===== src/rtl/seg7_scan_driver.sv =====
// Time-multiplexed common-anode 7-segment scanner: shows up to 8 hex nibbles, one digit per REFRESH_DIV clocks.
// Latency: anode/cathode/dp are registered and follow the digit index one clk later; inputs take effect at the next frame wrap.
// No backpressure: free-running scan. Optional build macro LEADING_ZERO_BLANK_EN blanks digits above the highest nonzero nibble.
module seg7_scan_driver #(
  parameter int REFRESH_DIV = 100000,
  parameter int NUM_DIGITS  = 8
) (
  input  logic        clk,
  input  logic        reset,
  input  logic [31:0] value,
  input  logic [7:0]  digit_en,
  input  logic [7:0]  dp_in,
  output logic [7:0]  anode,
  output logic [6:0]  cathode,
  output logic        dp,
  output logic        frame_done
);

  // A refresh count of 1 still needs a 1-bit counter that simply stays at 0.
  localparam int            CW           = (REFRESH_DIV > 1) ? $clog2(REFRESH_DIV) : 1;
  localparam logic [CW-1:0] CNT_LAST     = CW'(REFRESH_DIV - 1);
  localparam logic [2:0]    IDX_LAST     = 3'(NUM_DIGITS - 1);
  localparam logic [7:0]    PRESENT_MASK = 8'((9'd1 << NUM_DIGITS) - 9'd1);

  logic [CW-1:0] cnt;
  logic [2:0]    idx;
  logic          first;
  logic [31:0]   sh_value;
  logic [7:0]    sh_en;
  logic [7:0]    sh_dp;

  logic          cnt_tc;
  logic          idx_wrap;
  logic [3:0]    cur_nib;
  logic          lit;
  logic [7:0]    anode_nxt;
  logic [6:0]    cathode_nxt;
  logic          dp_nxt;

  assign cnt_tc   = (cnt == CNT_LAST);
  // Digit index wrap is an explicit compare so non-power-of-2 digit counts work.
  assign idx_wrap = cnt_tc && (idx == IDX_LAST);
  assign cur_nib  = sh_value[{idx, 2'b00} +: 4];

  // Standard active-low hex decode, segment order {g,f,e,d,c,b,a}.
  function automatic logic [6:0] hex_to_seg(input logic [3:0] nib);
    logic [6:0] seg;
    case (nib)
      4'h0: seg = 7'h40;
      4'h1: seg = 7'h79;
      4'h2: seg = 7'h24;
      4'h3: seg = 7'h30;
      4'h4: seg = 7'h19;
      4'h5: seg = 7'h12;
      4'h6: seg = 7'h02;
      4'h7: seg = 7'h78;
      4'h8: seg = 7'h00;
      4'h9: seg = 7'h10;
      4'hA: seg = 7'h08;
      4'hB: seg = 7'h03;
      4'hC: seg = 7'h46;
      4'hD: seg = 7'h21;
      4'hE: seg = 7'h06;
      default: seg = 7'h0E;
    endcase
    return seg;
  endfunction

  // Refresh counter and digit index: index steps once per REFRESH_DIV clocks.
  always_ff @(posedge clk or posedge reset) begin
    if (reset) begin
      cnt <= '0;
      idx <= '0;
    end else begin
      if (cnt_tc) begin
        cnt <= '0;
        idx <= idx_wrap ? 3'd0 : idx + 3'd1;
      end else begin
        cnt <= cnt + 1'b1;
      end
    end
  end

  // Shadow copies of the inputs, reloaded only at frame boundaries so a frame never tears.
  always_ff @(posedge clk or posedge reset) begin
    if (reset) begin
      first    <= 1'b1;
      sh_value <= '0;
      sh_en    <= '0;
      sh_dp    <= '0;
    end else begin
      first <= 1'b0;
      if (first || idx_wrap) begin
        sh_value <= value;
        sh_en    <= digit_en;
        sh_dp    <= dp_in;
      end
    end
  end

  // Decide whether the current digit is lit and what it shows.
  always_comb begin
    lit = sh_en[idx];
`ifdef LEADING_ZERO_BLANK_EN
    begin
      logic [2:0] hi;
      hi = 3'd0;
      for (int k = 0; k < 8; k++) begin
        if ((k < NUM_DIGITS) && (sh_value[4*k +: 4] != 4'h0)) begin
          hi = 3'(k);
        end
      end
      // Digit 0 is always shown so a zero value still reads "0".
      if (idx > hi) begin
        lit = 1'b0;
      end
    end
`endif
    anode_nxt   = 8'hFF;
    cathode_nxt = 7'h7F;
    dp_nxt      = 1'b1;
    if (lit) begin
      anode_nxt   = ~(8'd1 << idx) | ~PRESENT_MASK;
      cathode_nxt = hex_to_seg(cur_nib);
      dp_nxt      = ~sh_dp[idx];
    end
  end

  // Registered display outputs and frame pulse; reset blanks the display immediately.
  always_ff @(posedge clk or posedge reset) begin
    if (reset) begin
      anode      <= 8'hFF;
      cathode    <= 7'h7F;
      dp         <= 1'b1;
      frame_done <= 1'b0;
    end else begin
      anode      <= anode_nxt;
      cathode    <= cathode_nxt;
      dp         <= dp_nxt;
      frame_done <= idx_wrap;
    end
  end

endmodule


===== config.mk =====
export PLATFORM = asap7
export DESIGN_NAME = seg7_scan_driver
export DESIGN_NICKNAME = d
export VERILOG_FILES = /design/src/rtl/seg7_scan_driver.sv
export SDC_FILE = /design/constraint.sdc
export NUM_CORES = 1
export LEC_CHECK = 0
export ABC_AREA = 1
export BUFFER_PORTS_ARGS = -buffer_cell BUFx2_ASAP7_75t_R
export CORE_UTILIZATION = 50
export CORNER = BC
export CTS_CLUSTER_SIZE = 16
export DETAILED_ROUTE_END_ITERATION = 16
export PLACE_DENSITY = 0.72
export SYNTH_ARGS = -nofsm -noshare
export SYNTH_HDL_FRONTEND = slang
export SYNTH_SLANG_ARGS = --single-unit

===== constraint.sdc =====
# times in ps, capacitances in fF
create_clock -name clk -period 400 [get_ports clk]
set_input_delay 40 -clock clk [delete_from_list [all_inputs] [get_ports clk]]
set_output_delay 40 -clock clk [all_outputs]
set_load 1 [all_outputs]

===== asap7_excerpts/config.mk =====
# Some lines of asap7/config.mk
# The design's config.mk overrides what is set with ?=.
export DONT_USE_CELLS          = *x1p*_ASAP7* *xp*_ASAP7*
export DONT_USE_CELLS          += SDF* ICG*
export IO_PLACER_H             ?= M4
export IO_PLACER_V             ?= M5
export PLACE_DENSITY ?= 0.60
export MIN_ROUTING_LAYER       ?= M2
export MIN_CLK_ROUTING_LAYER   ?= M4
export MAX_ROUTING_LAYER       ?= M7

===== asap7_excerpts/tech.lef =====
# Some lines of asap7/lef/asap7_tech_1x_201209.lef
LAYER M2
  TYPE ROUTING ;
  DIRECTION HORIZONTAL ;
  WIDTH 0.018 ;
  PITCH 0.045 0.036 ;
END M2
LAYER M3
  TYPE ROUTING ;
  DIRECTION VERTICAL ;
  PITCH 0.036 ;
  WIDTH 0.018 ;
END M3
LAYER M4
  TYPE ROUTING ;
  DIRECTION HORIZONTAL ;
  PITCH 0.048 ;
  WIDTH 0.024 ;
END M4
LAYER M5
  TYPE ROUTING ;
  DIRECTION VERTICAL ;
  PITCH 0.048 ;
  WIDTH 0.024 ;
END M5
LAYER M6
  TYPE ROUTING ;
  DIRECTION HORIZONTAL ;
  PITCH 0.064 ;
  WIDTH 0.032 ;
END M6
LAYER M7
  TYPE ROUTING ;
  DIRECTION VERTICAL ;
  PITCH 0.064 ;
  WIDTH 0.032 ;
  TYPE ROUTING ;
  DIRECTION VERTICAL ;
END M7
# Some lines of asap7/lef/asap7sc7p5t_28_R_1x_220121a.lef
SITE asap7sc7p5t
  CLASS CORE ;
  SIZE 0.054 BY 0.270 ;
END asap7sc7p5t

===== asap7_excerpts/setRC.tcl =====
# Some lines of asap7/setRC.tcl
# Resistance in kohm and capacitance in fF, per um of wire. Final timing uses extracted values instead.
set_layer_rc -layer M2 -resistance 4.62311E-02 -capacitance 1.84542E-01
set_layer_rc -layer M3 -resistance 3.63251E-02 -capacitance 1.53955E-01
set_layer_rc -layer M4 -resistance 2.03083E-02 -capacitance 1.89434E-01
set_layer_rc -layer M5 -resistance 1.93005E-02 -capacitance 1.71593E-01
set_layer_rc -layer M6 -resistance 1.18619E-02 -capacitance 1.76146E-01
set_layer_rc -layer M7 -resistance 1.25311E-02 -capacitance 1.47030E-01
set_wire_rc -signal -resistance 3.23151E-02 -capacitance 1.73323E-01
set_wire_rc -clock -resistance 5.13971E-02 -capacitance 1.44549E-01

===== asap7_excerpts/cells.lib =====
/* Excerpt of the cell library that the flow read, with its values unchanged. It holds, for a
   selection of cell families, the type with the most total area after synthesis of the first run.
   It also covers part of the worst setup path after layout of the first run. Delay tables are given
   for some arcs of that path. Further tables are examples, with their first few index points only.
   All files have the units and conditions of the first. Other cells, attributes and tables are
   omitted. */
/* asap7/lib/NLDM/asap7sc7p5t_AO_RVT_FF_nldm_211120.lib.gz */
library (asap7sc7p5t_AO_RVT_FF_nldm_211120) {
  delay_model : table_lookup;
  capacitive_load_unit (1,ff);
  leakage_power_unit : "1pW";
  time_unit : "1ps";
  voltage_unit : "1V";
  input_threshold_pct_fall : 50;
  input_threshold_pct_rise : 50;
  nom_temperature : 0;
  nom_voltage : 0.77;
  output_threshold_pct_fall : 50;
  output_threshold_pct_rise : 50;
  slew_lower_threshold_pct_fall : 10;
  slew_lower_threshold_pct_rise : 10;
  slew_upper_threshold_pct_fall : 90;
  slew_upper_threshold_pct_rise : 90;
  operating_conditions (PVT_0P77V_0C) {
    process : 1;
    temperature : 0;
    voltage : 0.77;
  }
  cell (AOI21x1_ASAP7_75t_R) {
    area : 0.11664;
    leakage_power () {
      value : 80.7926;
    }
    pin (Y) {
      direction : output;
      function : "(!A1 * !B) + (!A2 * !B)";
    }
    pin (A1) {
      direction : input;
      capacitance : 1.23979;
    }
    pin (A2) {
      direction : input;
      capacitance : 1.08977;
    }
    pin (B) {
      direction : input;
      capacitance : 1.24162;
    }
  }
}
/* asap7/lib/NLDM/asap7sc7p5t_INVBUF_RVT_FF_nldm_220122.lib.gz */
library (asap7sc7p5t_INVBUF_RVT_FF_nldm_211120) {
  lu_table_template (delay_template_7x7_x1) {
    variable_1 : input_net_transition;
    variable_2 : total_output_net_capacitance;
  }
  cell (INVx1_ASAP7_75t_R) {
    area : 0.04374;
    leakage_power () {
      value : 32.6162;
    }
    pin (Y) {
      direction : output;
      function : "!A";
    }
    pin (A) {
      direction : input;
      capacitance : 0.683716;
    }
  }
  cell (INVx5_ASAP7_75t_R) {
    area : 0.10206;
    pin (Y) {
      direction : output;
      function : "!A";
      timing () {
        related_pin : "A";
        timing_sense : negative_unate;
        timing_type : combinational;
        cell_fall (delay_template_7x7_x1) {
          index_1 ("5, 10, 20, 40, 80, 160, 320");
          index_2 ("2.88, 5.76, 11.52, 23.04, 46.08, 92.16, 184.32");
          values ( \
            "4.2963, 5.71274, 8.4638, 13.9009, 24.7266, 46.3062, 89.5788", \
            "5.29277, 7.09776, 9.98421, 15.3838, 26.2442, 47.8153, 91.0923", \
            "6.59726, 9.01964, 12.7441, 18.609, 29.4191, 51.0346, 94.1429", \
            "8.20061, 11.4463, 16.4159, 24.1455, 35.9509, 57.5018, 100.536", \
            "10.0308, 14.3484, 21.0467, 31.2758, 46.7958, 70.3923, 113.808", \
            "11.8806, 17.6703, 26.6137, 40.3296, 61.1463, 92.1672, 139.782", \
            "12.97, 20.6171, 32.727, 51.0755, 79, 120.344, 182.372" \
          );
        }
      }
    }
    pin (A) {
      direction : input;
      capacitance : 3.22842;
    }
  }
}
/* asap7/lib/NLDM/asap7sc7p5t_SIMPLE_RVT_FF_nldm_211120.lib.gz */
library (asap7sc7p5t_SIMPLE_RVT_FF_nldm_250407) {
  lu_table_template (delay_template_7x7) {
    variable_1 : input_net_transition;
    variable_2 : total_output_net_capacitance;
  }
  cell (NAND2x1_ASAP7_75t_R) {
    area : 0.08748;
    cell_leakage_power : 73.0228;
    leakage_power () {
      value : 73.0228;
    }
    pin (Y) {
      direction : output;
      function : "(!A) + (!B)";
    }
    pin (A) {
      direction : input;
      capacitance : 1.07898;
    }
    pin (B) {
      direction : input;
      capacitance : 1.08055;
    }
  }
  cell (NAND2x2_ASAP7_75t_R) {
    area : 0.1458;
    pin (Y) {
      direction : output;
      function : "(!A) + (!B)";
      timing () {
        related_pin : "B";
        timing_sense : negative_unate;
        timing_type : combinational;
        cell_rise (delay_template_7x7) {
          index_1 ("5, 10, 20, 40, 80, 160, 320");
          index_2 ("1.44, 2.88, 5.76, 11.52, 23.04, 46.08, 92.16");
          values ( \
            "6.34255, 8.44249, 12.4331, 20.1678, 35.4578, 65.9191, 126.773", \
            "7.92297, 10.0419, 14.0515, 21.8378, 37.182, 67.673, 128.519", \
            "10.1703, 12.9648, 17.418, 25.23, 40.6147, 71.1516, 132.055", \
            "13.4707, 17.103, 22.9483, 32.1045, 47.5638, 78.1597, 139.102", \
            "18.4065, 23.1983, 30.8732, 42.9056, 61.3501, 92.3147, 153.208", \
            "26.0384, 32.2279, 42.4121, 58.3301, 82.613, 119.963, 181.664", \
            "38.362, 46.5426, 59.8287, 80.7345, 113.105, 162.384, 237.035" \
          );
        }
      }
    }
    pin (A) {
      direction : input;
      capacitance : 2.09909;
    }
    pin (B) {
      direction : input;
      capacitance : 2.22176;
    }
  }
  cell (NOR2x1_ASAP7_75t_R) {
    area : 0.08748;
    cell_leakage_power : 45.8729;
    leakage_power () {
      value : 45.8729;
    }
    pin (Y) {
      direction : output;
      function : "(!A * !B)";
      timing () {
        related_pin : "B";
        timing_sense : negative_unate;
        timing_type : combinational;
        cell_fall (delay_template_7x7) {
          index_1 ("5, 10, 20, 40, 80, 160, 320");
          index_2 ("0.72, 1.44, 2.88, 5.76, 11.52, 23.04, 46.08");
          values ( \
            "5.76459, 7.58798, 11.061, 17.8188, 31.1867, 57.8425, 111.108", \
            "7.09374, 9.07232, 12.5792, 19.3799, 32.7821, 59.4597, 112.744", \
            "8.81029, 11.4265, 15.6103, 22.5113, 35.9617, 62.696, 115.993", \
            "11.1162, 14.5169, 20.0074, 28.5541, 42.3803, 69.1332, 122.453", \
            "14.1667, 18.6409, 25.8586, 37.1815, 54.4579, 82.1005, 135.469", \
            "18.2503, 24.149, 33.5791, 48.4299, 71.3225, 106.142, 161.47", \
            "23.5388, 31.4111, 43.8414, 63.4648, 93.5587, 139.744, 209.659" \
          );
        }
      }
    }
    pin (A) {
      direction : input;
      capacitance : 1.08944;
    }
    pin (B) {
      direction : input;
      capacitance : 1.10419;
    }
  }
}
/* asap7/lib/NLDM/asap7sc7p5t_SEQ_RVT_FF_nldm_220123.lib */
library (asap7sc7p5t_SEQ_RVT_FF_nldm_220123) {
  power_lut_template (passive_power_template_7x1) {
    variable_1 : input_transition_time;
  }
  cell (DFFASRHQNx1_ASAP7_75t_R) {
    area : 0.37908;
    leakage_power () {
      value : 190.671;
    }
    pin (QN) {
      direction : output;
      function : "IQN";
    }
    pin (CLK) {
      direction : input;
      capacitance : 0.503152;
      internal_power () {
        when : "(!D * !RESETN * !SETN * !QN)";
        rise_power (passive_power_template_7x1) {
          index_1 ("5, 10, 20");
          values ( \
            "0.3345, 0.32966, 0.324972" \
          );
        }
      }
    }
    pin (D) {
      direction : input;
      capacitance : 0.623429;
    }
    pin (RESETN) {
      direction : input;
      capacitance : 0.802909;
    }
    pin (SETN) {
      direction : input;
      capacitance : 1.16446;
    }
    ff (IQN,IQNN) {
      clear : "!SETN";
      clocked_on : "CLK";
      next_state : "!D";
      preset : "!RESETN";
    }
  }
}

# Word-level counts from Yosys, hierarchy flattened
# Memories as Yosys holds them, arrays and structs flattened.
# Cells that the tools add are included.
[word_totals] register_bits=86 mem_bits_ro=112 inputBits=50 out_inout_bits=17 wordCells=31 n_memories=1
[classes] add_sub_neg=2 n_lt_le_gt_ge=1 n_eq_ne=2 n_shift=2 mux=9 bitwise=2 n_reduce_logical=2
[mem_list] memory="(no name shown)" words=16 word_bits=7 rd=1 rd_clocked_by_memory_dff=0 wr=0 line_no="48" rtl="case (nib)"
[ops] operator="indexed part select 32 x 6 -> 4 bit" count=1
[ops] operator="adder 17 x 1 -> 17 bit (second input constant)" count=1
[ops] operator="== test 17 bit (second input constant)" count=1
[ops] operator="2-to-1 mux 17 bit" count=1
[ops] operator="2-to-1 mux 8 bit" count=1
[ops] operator="NOT 8 bit" count=1
[ops] operator="left shift 1 x 3 -> 8 bit (first input constant)" count=1
[ops] operator="2-to-1 mux 7 bit" count=1
[ops] operator="binary-select mux 1 bit (select 3 bit)" count=2
[ops] operator="less-than comparator 3 x 4 -> 1 bit (second input constant)" count=1
[ops] operator="adder 3 x 1 -> 3 bit (second input constant)" count=1
[ops] operator="== test 3 bit (second input constant)" count=1
[ops] operator="2-to-1 mux 1 bit" count=3
[ops] operator="2-to-1 mux 3 bit" count=1
[ops] operator="logical AND 1 bit" count=1
[ops] operator="logical OR 1 bit" count=1
[ops] operator="NOT 1 bit" count=1

# Logic depth before layout (Yosys ltp)
# Gate-level depths: netlist of the first run.
[logic_depth] word_depth=4 depth_mapped=12 ltp_nobuf=11

# Worst setup path before layout of the first run
# Ideal clock, no wire load.
[synth_timing] kind="register to register" startpoint="register idx[0]" endpoint="register cathode[3]" setup_time_ps=14.9 t_arrival_ps=192.2 required_ps=385.1 path_slack_ps=192.9 path_stages_with_launch=13 path_buffers=2 synth_period_minus_slack_ps=207.1 path_cell_list="DFFASRHQNx1 -> BUFx12f -> INVx11 -> BUFx12f -> NOR2x1 -> OAI21x1 -> AOI21x1 -> NOR2x2 -> INVx4 -> NAND2x2 -> NAND2x1 -> NAND2x1 -> NAND2x2"
[synth_via] elab_chain_len=3 elab_cells_between_ends=5 classes_between="shift (1); mux (3); memory (1)"
[synth_rtl] item="from (decl)" line_no="26" rtl="logic [2:0] idx;"
[synth_rtl] item="from (signal assigned)" line_no="77" rtl="idx <= idx_wrap ? 3'd0 : idx + 3'd1;"
[synth_rtl] item="indexed part select 32 x 6 -> 4 bit / binary-select mux 1 bit (select 3 bit) (equally long branches)" line_no="43, 103"
[synth_rtl] item="memory (16 x 7 bit) / 2-to-1 mux 1 bit (equally long branches)"
[synth_rtl] item="2-to-1 mux 7 bit (*)" line_no="122" rtl="if (lit) begin"
[synth_rtl] item="net cathode_nxt[3]" line_no="37" rtl="logic [6:0] cathode_nxt;"
[synth_rtl] item="to (signal assigned)" line_no="138" rtl="cathode <= cathode_nxt;"
[synth_rtl] item="to (decl)" line_no="14" rtl="output logic [6:0] cathode,"
# Mark *: on every way through the listed nets, which the timed path passes. The rest lies on a longest branch. The select of a mux whose other input is x is not followed.
# A chain may end at the register's enable or synchronous reset.

# Final worst setup path of the first run
[layout_timing] startpoint="register idx[1]" endpoint="register sh_value[28]"
[layout_via] elab_chain_len=3
[layout_rtl] item="== test 3 bit" line_no="42" rtl="assign idx_wrap = cnt_tc && (idx == IDX_LAST);"
[layout_rtl] item="logical AND 1 bit" line_no="42"
[layout_rtl] item="logical OR 1 bit" line_no="93" rtl="if (first || idx_wrap) begin"
[layout_rtl] item="to (signal assigned)" line_no="94" rtl="sh_value <= value;"
[layout_rtl] item="to (decl)" line_no="28" rtl="logic [31:0] sh_value;"
# No other way between the ends.

# The excerpt's cells in the synthesized netlist of the first run
[synth_cells_by_type] cell="DFFASRHQNx1" count=86 total_area_um2=32.601
[synth_cells_by_type] cell="AOI21x1" count=74 total_area_um2=8.631
[synth_cells_by_type] cell="NOR2x1" count=80 total_area_um2=6.998
[synth_cells_by_type] cell="NAND2x1" count=35 total_area_um2=3.062
[synth_cells_by_type] cell="INVx1" count=54 total_area_um2=2.362
[synth_cells_by_type] cell="NAND2x2" count=12 total_area_um2=1.750
[synth_cells_by_type] cell="INVx5" count=1 total_area_um2=0.102
[synth_cells_by_type] cell="types not in the excerpt (25)" count=111 total_area_um2=13.355
[synth_cells_by_type] cell="total" count=453 total_area_um2=68.861

# Cell delays on the worst setup path of the routed design of the first run
# With extracted wires. A load is pins plus wire; the timer also models wire resistance, so a delay can differ from the table's value at that load.
[layout_path_start] kind="register to register" launch_clk_at_ps=46.7
[layout_arcs] cell="DFFASRHQNx1" arc="CLK -> QN" edge_in_out="rise -> rise" input_wire_delay_ps=0.0 input_transition_ps=17.7 load_cap_fF=16.59 cell_delay_ps=88.8
[layout_arcs] cell="INVx5" arc="A -> Y" edge_in_out="rise -> fall" input_wire_delay_ps=1.0 input_transition_ps=110.1 load_cap_fF=18.67 cell_delay_ps=29.4
[layout_arcs] cell="NAND2x2" arc="B -> Y" edge_in_out="fall -> rise" input_wire_delay_ps=1.6 input_transition_ps=44.9 load_cap_fF=8.99 cell_delay_ps=28.7
[layout_arcs] cell="NOR2x1" arc="B -> Y" edge_in_out="rise -> fall" input_wire_delay_ps=0.6 input_transition_ps=38.8 load_cap_fF=1.36 cell_delay_ps=13.9
[layout_arcs] cell="AOI21x1" arc="A1 -> Y" edge_in_out="fall -> rise" input_wire_delay_ps=0.1 input_transition_ps=26.0 load_cap_fF=3.68 cell_delay_ps=19.1
[layout_arcs] cell="BUFx6f" arc="A -> Y" edge_in_out="rise -> rise" input_wire_delay_ps=0.4 input_transition_ps=28.4 load_cap_fF=51.20 cell_delay_ps=26.9
[layout_arcs] cell="NOR2x1" arc="B -> Y" edge_in_out="rise -> fall" input_wire_delay_ps=26.3 input_transition_ps=98.0 load_cap_fF=1.42 cell_delay_ps=19.7
[layout_arcs] cell="AOI21x1" arc="B -> Y" edge_in_out="fall -> rise" input_wire_delay_ps=0.1 input_transition_ps=24.6 load_cap_fF=0.75 cell_delay_ps=12.3
[layout_capture] t_arrival_ps=315.9 required_ps=433.3 path_slack_ps=117.4

==> flow_summary.ini, run 1 <==
[final_layout]
multiInputGateArea_um2 = 31.0
nNetsFinal = 674
drive_gt1_frac = 0.255
diodes = 0
nFillCells = 730
regArea_um2 = 32.6
syn2layout_area_growth_pct = 18.1

[drt]
m3_length_um = 533
wirelength_m2_um = 456
num_vias = 4288
first_pass_iters = 2
drt-total-wl_um = 1110
m4WireLength_um = 71
wire_per_inst_um = 1.56
drt_iter0_drc = 117
drc = 0
viasPerCell = 6.01
antenna_left = 0

[place]
hpwl_um = 872
numPortBuffers = 66
gp_congestion = 0.543

[timing]
period_share = 0.706
setup-tns-final_ps = 0
hold_viol_final = 0
holdWs_ps = 2.46
clock_skew_ps = 3.42
finalMaxSlewViolations = 0
relSlewSlack = 0.426
max_freq_mhz = 3540
finalSetupViolCount = 0
timing.final.crit_period_ps = 283
rsz0062_at_grt = false
worst_pin_slew_ps = 184

[job]
drv_cap = 0

[pwr]
leakage_nw = 38.0
p_per_area_nw_per_um2 = 7400
power_mw = 0.602
worst_ir_drop_vdd_v = 0.00293

[yosys]
seq_area_frac_synth = 0.473
ys_warn_count = 1
avgSynthCellArea_um2 = 0.152
ys_ff_latch = 86
synth.distinct_cells = 32
synth_cells = 453
syn_area_um2 = 68.9

[cts]
cts_htree_levels = 3
cts_setup_buffers = 0
clkTransAtPathRegs_ps = 18
cts.repair.resized = 0
clock_sinks = 86
cts_tree = done
clockBufferDepth = 2
root_buffer = BUFx4
clock_latency_ps = 48
hold_buffers = 0
numCtsBuffers = 9

[floorplanning]
core_area_um2 = 135
initial_core_util = 0.509
rows = 43
die_w_um = 13.7
ioPinCount = 67
die-area_um2 = 189
die_h_um = 13.7

[grt]
grt_usage = 0.0766
overflow = 0
grt_max_degree = 44
grt_pass1_wl_um = 1890
first_global_vias = 4036

[worst_setup_path]
crit_fanout = 43
endpoint_kind = flop
startpoint_type = flop
crit_arrival_ps = 316
required_ps = 433
critPathKind = reg2reg

[min_path]
hold_class = in2reg

[outcome]
status = finished, final reports clean
[sequential cells by signal, indices dropped and copies added, names as in the netlist]
| register | flops |
|---|---|
| dp | 1 |
| first | 1 |
| sh_en | 8 |
| sh_dp | 8 |
| cathode | 7 |
| anode | 8 |
| frame_done | 1 |
| sh_value | 32 |
| idx | 3 |
| cnt | 17 |
[through the flow]
stage | instance area [um^2] | instances | worst slack (ps) | util
6_report | 81.3 | 714 | 117 | 0.601
5_1_grt | 81.3 | 714 | 111 | 0.601
4_1_cts | 80.0 | 696 | 130 | 0.591
3_5_place_dp | 78.5 | 681 | 132 | 0.580
3_3_place_gp | 78.5 | 681 | 135 | 0.580
2_1_floorplan | 72.6 | 538 | 116 | -
[worst paths after layout]
check	start	endpoint	slack (ps)	cells past startpoint
worst max-delay path	idx[1]	sh_value[28]	117	7
worst min-delay path	value[26]	sh_value[26]	2	3
worst max register to register	idx[1]	sh_value[28]	117	7
worst min register to register	cnt[0]	cnt[0]	36	0
max in group asynchronous	reset	cathode[2]	295	3
min in group asynchronous	reset	sh_value[7]	16	2
[cell families (layout without fill, tap and decap cells)]
group	after synthesis	count (layout)	share of synthesized area
flip-flops	86	86	0.473
AO/OA/AOI/OAI	117	117	0.198
AND/OR/NAND/NOR	159	159	0.221
other	2	87	0.00127
XOR/XNOR	13	13	0.0303
buffers and inverters	76	166	0.0754
[layout by cell type (no fill, tap or decap), types with 3 or more instances in the layout]
master / count
TIEHIx1: 86
INVx3: 3
BUFx4: 9
AND4x1: 6
AO21x1: 10
DFFASRHQNx1: 86
INVx1: 53
OAI21x1: 17
BUFx6f: 3
XOR2x2: 10
OA21x2: 4
BUFx3: 4
AOI21x1: 74
BUFx2: 86
OA22x2: 4
XNOR2x2: 3
NOR2x2: 7
OR4x1: 3
NOR2x1: 80
AND2x2: 6
NAND2x1: 35
NAND2x2: 12
AND3x1: 7
OAI22x1: 8
[cell type report]
class	count	area share
flip-flops and latches	86	0.401
clock buffers	12	0.0160
multi-input cells	289	0.381
inverters	60	0.0369
well taps	86	0.0308
clock inverters	3	0.00287
repair buffers	91	0.0850
tie cells	87	0.0468
[report_power, final]
group / total, mW / leakage, nW / internal (mW) / switching [mW]
clock: 0.189 / 1.16 / 0.0811 / 0.107
sequential: 0.297 / 10.2 / 0.278 / 0.0190
combinational: 0.116 / 26.6 / 0.0468 / 0.0694
[synthesized netlist by cell type (all sizes together)]
| library cell | count | area (um^2) |
|---|---|---|
| NAND2 | 47 | 4.81 |
| AO21 | 10 | 0.875 |
| AND3 | 7 | 0.612 |
| OAI21 | 17 | 1.98 |
| OAI22 | 8 | 1.17 |
| AOI21 | 74 | 8.63 |
| OR4 | 3 | 0.306 |
| AND2 | 6 | 0.525 |
| AND4 | 6 | 0.612 |
| BUF | 16 | 2.20 |
| TIELO | 1 | 0.0437 |
| OA21 | 4 | 0.408 |
| NOR3 | 1 | 0.160 |
| NOR2 | 87 | 8.02 |
| DFFASRHQN | 86 | 32.6 |
| XNOR2 | 3 | 0.481 |
| XOR2 | 10 | 1.60 |
| OR2 | 1 | 0.0875 |
| OA22 | 4 | 0.583 |
| INV | 60 | 2.99 |
| AND5 | 1 | 0.117 |
| TIEHI | 1 | 0.0437 |
[critical path, stage by stage, from the launching register on]
cell and delay (ps):
DFFASRHQNx1 89, INVx5 29, NAND2x2 29, NOR2x1 14, AOI21x1 19, BUFx6f 27
NOR2x1 20, AOI21x1 12
[layer usage]
metal,global-route usage,share of wire
M4,0.0227,0.064
M2,0.180,0.41
M5,0.0341,0.047
M6,0,0
M7,0,0
M3,0.143,0.48
No activity file was read; power rests on OpenSTA's default activity.
==> run 2: changes to the inputs <==
--- a/config.mk
+++ b/config.mk
@@ -11,7 +11,7 @@
 export CORNER = BC
 export CTS_CLUSTER_SIZE = 16
 export DETAILED_ROUTE_END_ITERATION = 16
-export PLACE_DENSITY = 0.72
+export PLACE_DENSITY = 0.75
 export SYNTH_ARGS = -nofsm -noshare
 export SYNTH_HDL_FRONTEND = slang
 export SYNTH_SLANG_ARGS = --single-unit
==> constraint.sdc (replaced) <==
# times in ps, capacitances in fF
create_clock -name clk -period 255 [get_ports clk]
set_input_delay 25.5 -clock clk [delete_from_list [all_inputs] [get_ports clk]]
set_output_delay 25.5 -clock clk [all_outputs]
set_load 1 [all_outputs]
==> flow_summary.ini, run 2 (synthesis gave the netlist of run 1 again) <==
[job]
drv_cap = 0

[drt]
antenna_left = 0
wire_per_inst_um = 1.50
drt-total-wl_um = 1190
m3_length_um = 602
wirelength_m2_um = 449
viasPerCell = 5.90
m4WireLength_um = 86
drt_iter0_drc = 77
first_pass_iters = 4
drc = 0
routed.top_layer = M5
num_vias = 4684

[place]
dp_slack_ps = 21.9
numPortBuffers = 66
gp_congestion = 0.534
hpwl_um = 859

[outcome]
violations = negative hold slack
status = complete, but fails checks

[final_layout]
syn2layout_area_growth_pct = 26.7
regArea_um2 = 32.6
diodes = 0
drive_gt1_frac = 0.339
final_cell_mix = BUFx2, DFFASRHQNx1, TIEHIx1
nFillCells = 703
nNetsFinal = 754
top_register = sh_value
multiInputGateArea_um2 = 31.0
reg_top3 = sh_value x32, cnt x17
fin_util = 0.644
layout_commonest_cell = BUFx2
largest_register_ff_count = 32

[cts]
clock_sinks = 86
cts_tree = done
root_buffer = BUFx4
cts.repair.resized = 0
numCtsBuffers = 9
cts_htree_levels = 3
cts_setup_buffers = 0
clock_latency_ps = 50
clockBufferDepth = 2
clkTransAtPathRegs_ps = 20

[pwr]
power_mw = 0.982
leakage_nw = 41.8
worst_ir_drop_vdd_v = 0.00452
p_per_area_nw_per_um2 = 11300

[worst_setup_path]
slowest_stage = DFFASRHQNx1
crit_path_max_incr_delay_ps = 68
crit_fanout = 24
startpoint_type = flop
critPathKind = reg2reg
crit_chain = INVx5 > NAND2x2 > NOR2x1 > AOI21x1 > BUFx3 > NOR2x1 > AOI21x1
endpoint_kind = flop
crit_arrival_ps = 276
required_ps = 291

[floorplanning]
ioPinCount = 67
die_w_um = 13.7
initial_core_util = 0.509
core_area_um2 = 135
die_h_um = 13.7
die-area_um2 = 189
rows = 43

[timing]
period_share = 0.939
clock_skew_ps = 4.32
timing.final.ws_setup_ps = 15.5
relSlewSlack = 0.514
worst_pin_slew_ps = 155
finalSetupViolCount = 0
rsz0062_at_grt = false
hold_viol_final = 1
max_freq_mhz = 4170
setup-tns-final_ps = 0
holdWs_ps = -2.46
timing.final.crit_period_ps = 240
finalMaxSlewViolations = 0

[grt]
grt_usage = 0.0818
overflow = 0
grt_max_degree = 41
grt_pass1_wl_um = 2030
first_global_vias = 4526

[min_path]
hold_class = in2async
-- run 2: cell types whose count changed in the layout (fill, tap and decap cells not counted), sizes merged --
cell,change
BUF,+79
INV,+1
-- run 2: path summary, 6_finish.rpt --
| check | startpoint | endpoint | slack (ps) | cells past startpoint |
|---|---|---|---|---|
| max in group asynchronous | reset | sh_value[14] | 174 | 3 |
| min in group clk | value[11] | sh_value[11] | 10 | 5 |
| hold / removal | reset | sh_en[5] | -2 | 2 |
| setup / recovery | idx[1] | sh_value[15] | 15 | 7 |
| hold reg to reg | cnt[0] | cnt[0] | 36 | 0 |
| setup reg to reg | idx[1] | sh_value[15] | 15 | 7 |
-- run 2: layer usage --
layer | vias to the layer above | GRT usage
M1 | 1856 | -
M7 | - | 0
M3 | 237 | 0.163
M5 | 0 | 0.0356
M2 | 2545 | 0.184
M4 | 46 | 0.0204
M6 | 0 | 0
-- run 2: worst max-delay path, delay by kind of cell, from the launching register on --
family	cells	cell delay [ps]
and+or+nand+nor	3	58
DFF	1	68
buffers and inverters	2	61
AOI/OAI and AO/OA	2	30
-- run 2: final cells by class --
type / instances / area share
repair buffers: 171 / 0.146
inverters: 60 / 0.0344
flip-flops and latches: 86 / 0.374
well taps: 86 / 0.0287
clock buffers: 11 / 0.0140
multi-input cells: 289 / 0.355
clock inverters: 4 / 0.00434
tie cells: 87 / 0.0436
-- run 2: power by group --
group	switching (mW)	leakage (nW)	internal, mW	total [mW]
Combinational	0.116	30.4	0.0929	0.209
Sequential	0.0298	10.2	0.436	0.466
Clock	0.181	1.25	0.127	0.308
-- run 2: repair_timing --
item | CTS | global route
setup endpoints to repair | 0 | 0
hold endpoints to repair | 48 | 0
hold buffers | 96 | 0
-- run 2: metrics by stage --
step	cells	area [um^2]
after global routing	794	87.3
after global placement	683	78.7
final	794	87.3
after CTS	794	87.3
after detailed placement	683	78.7
after floorplan	538	72.6
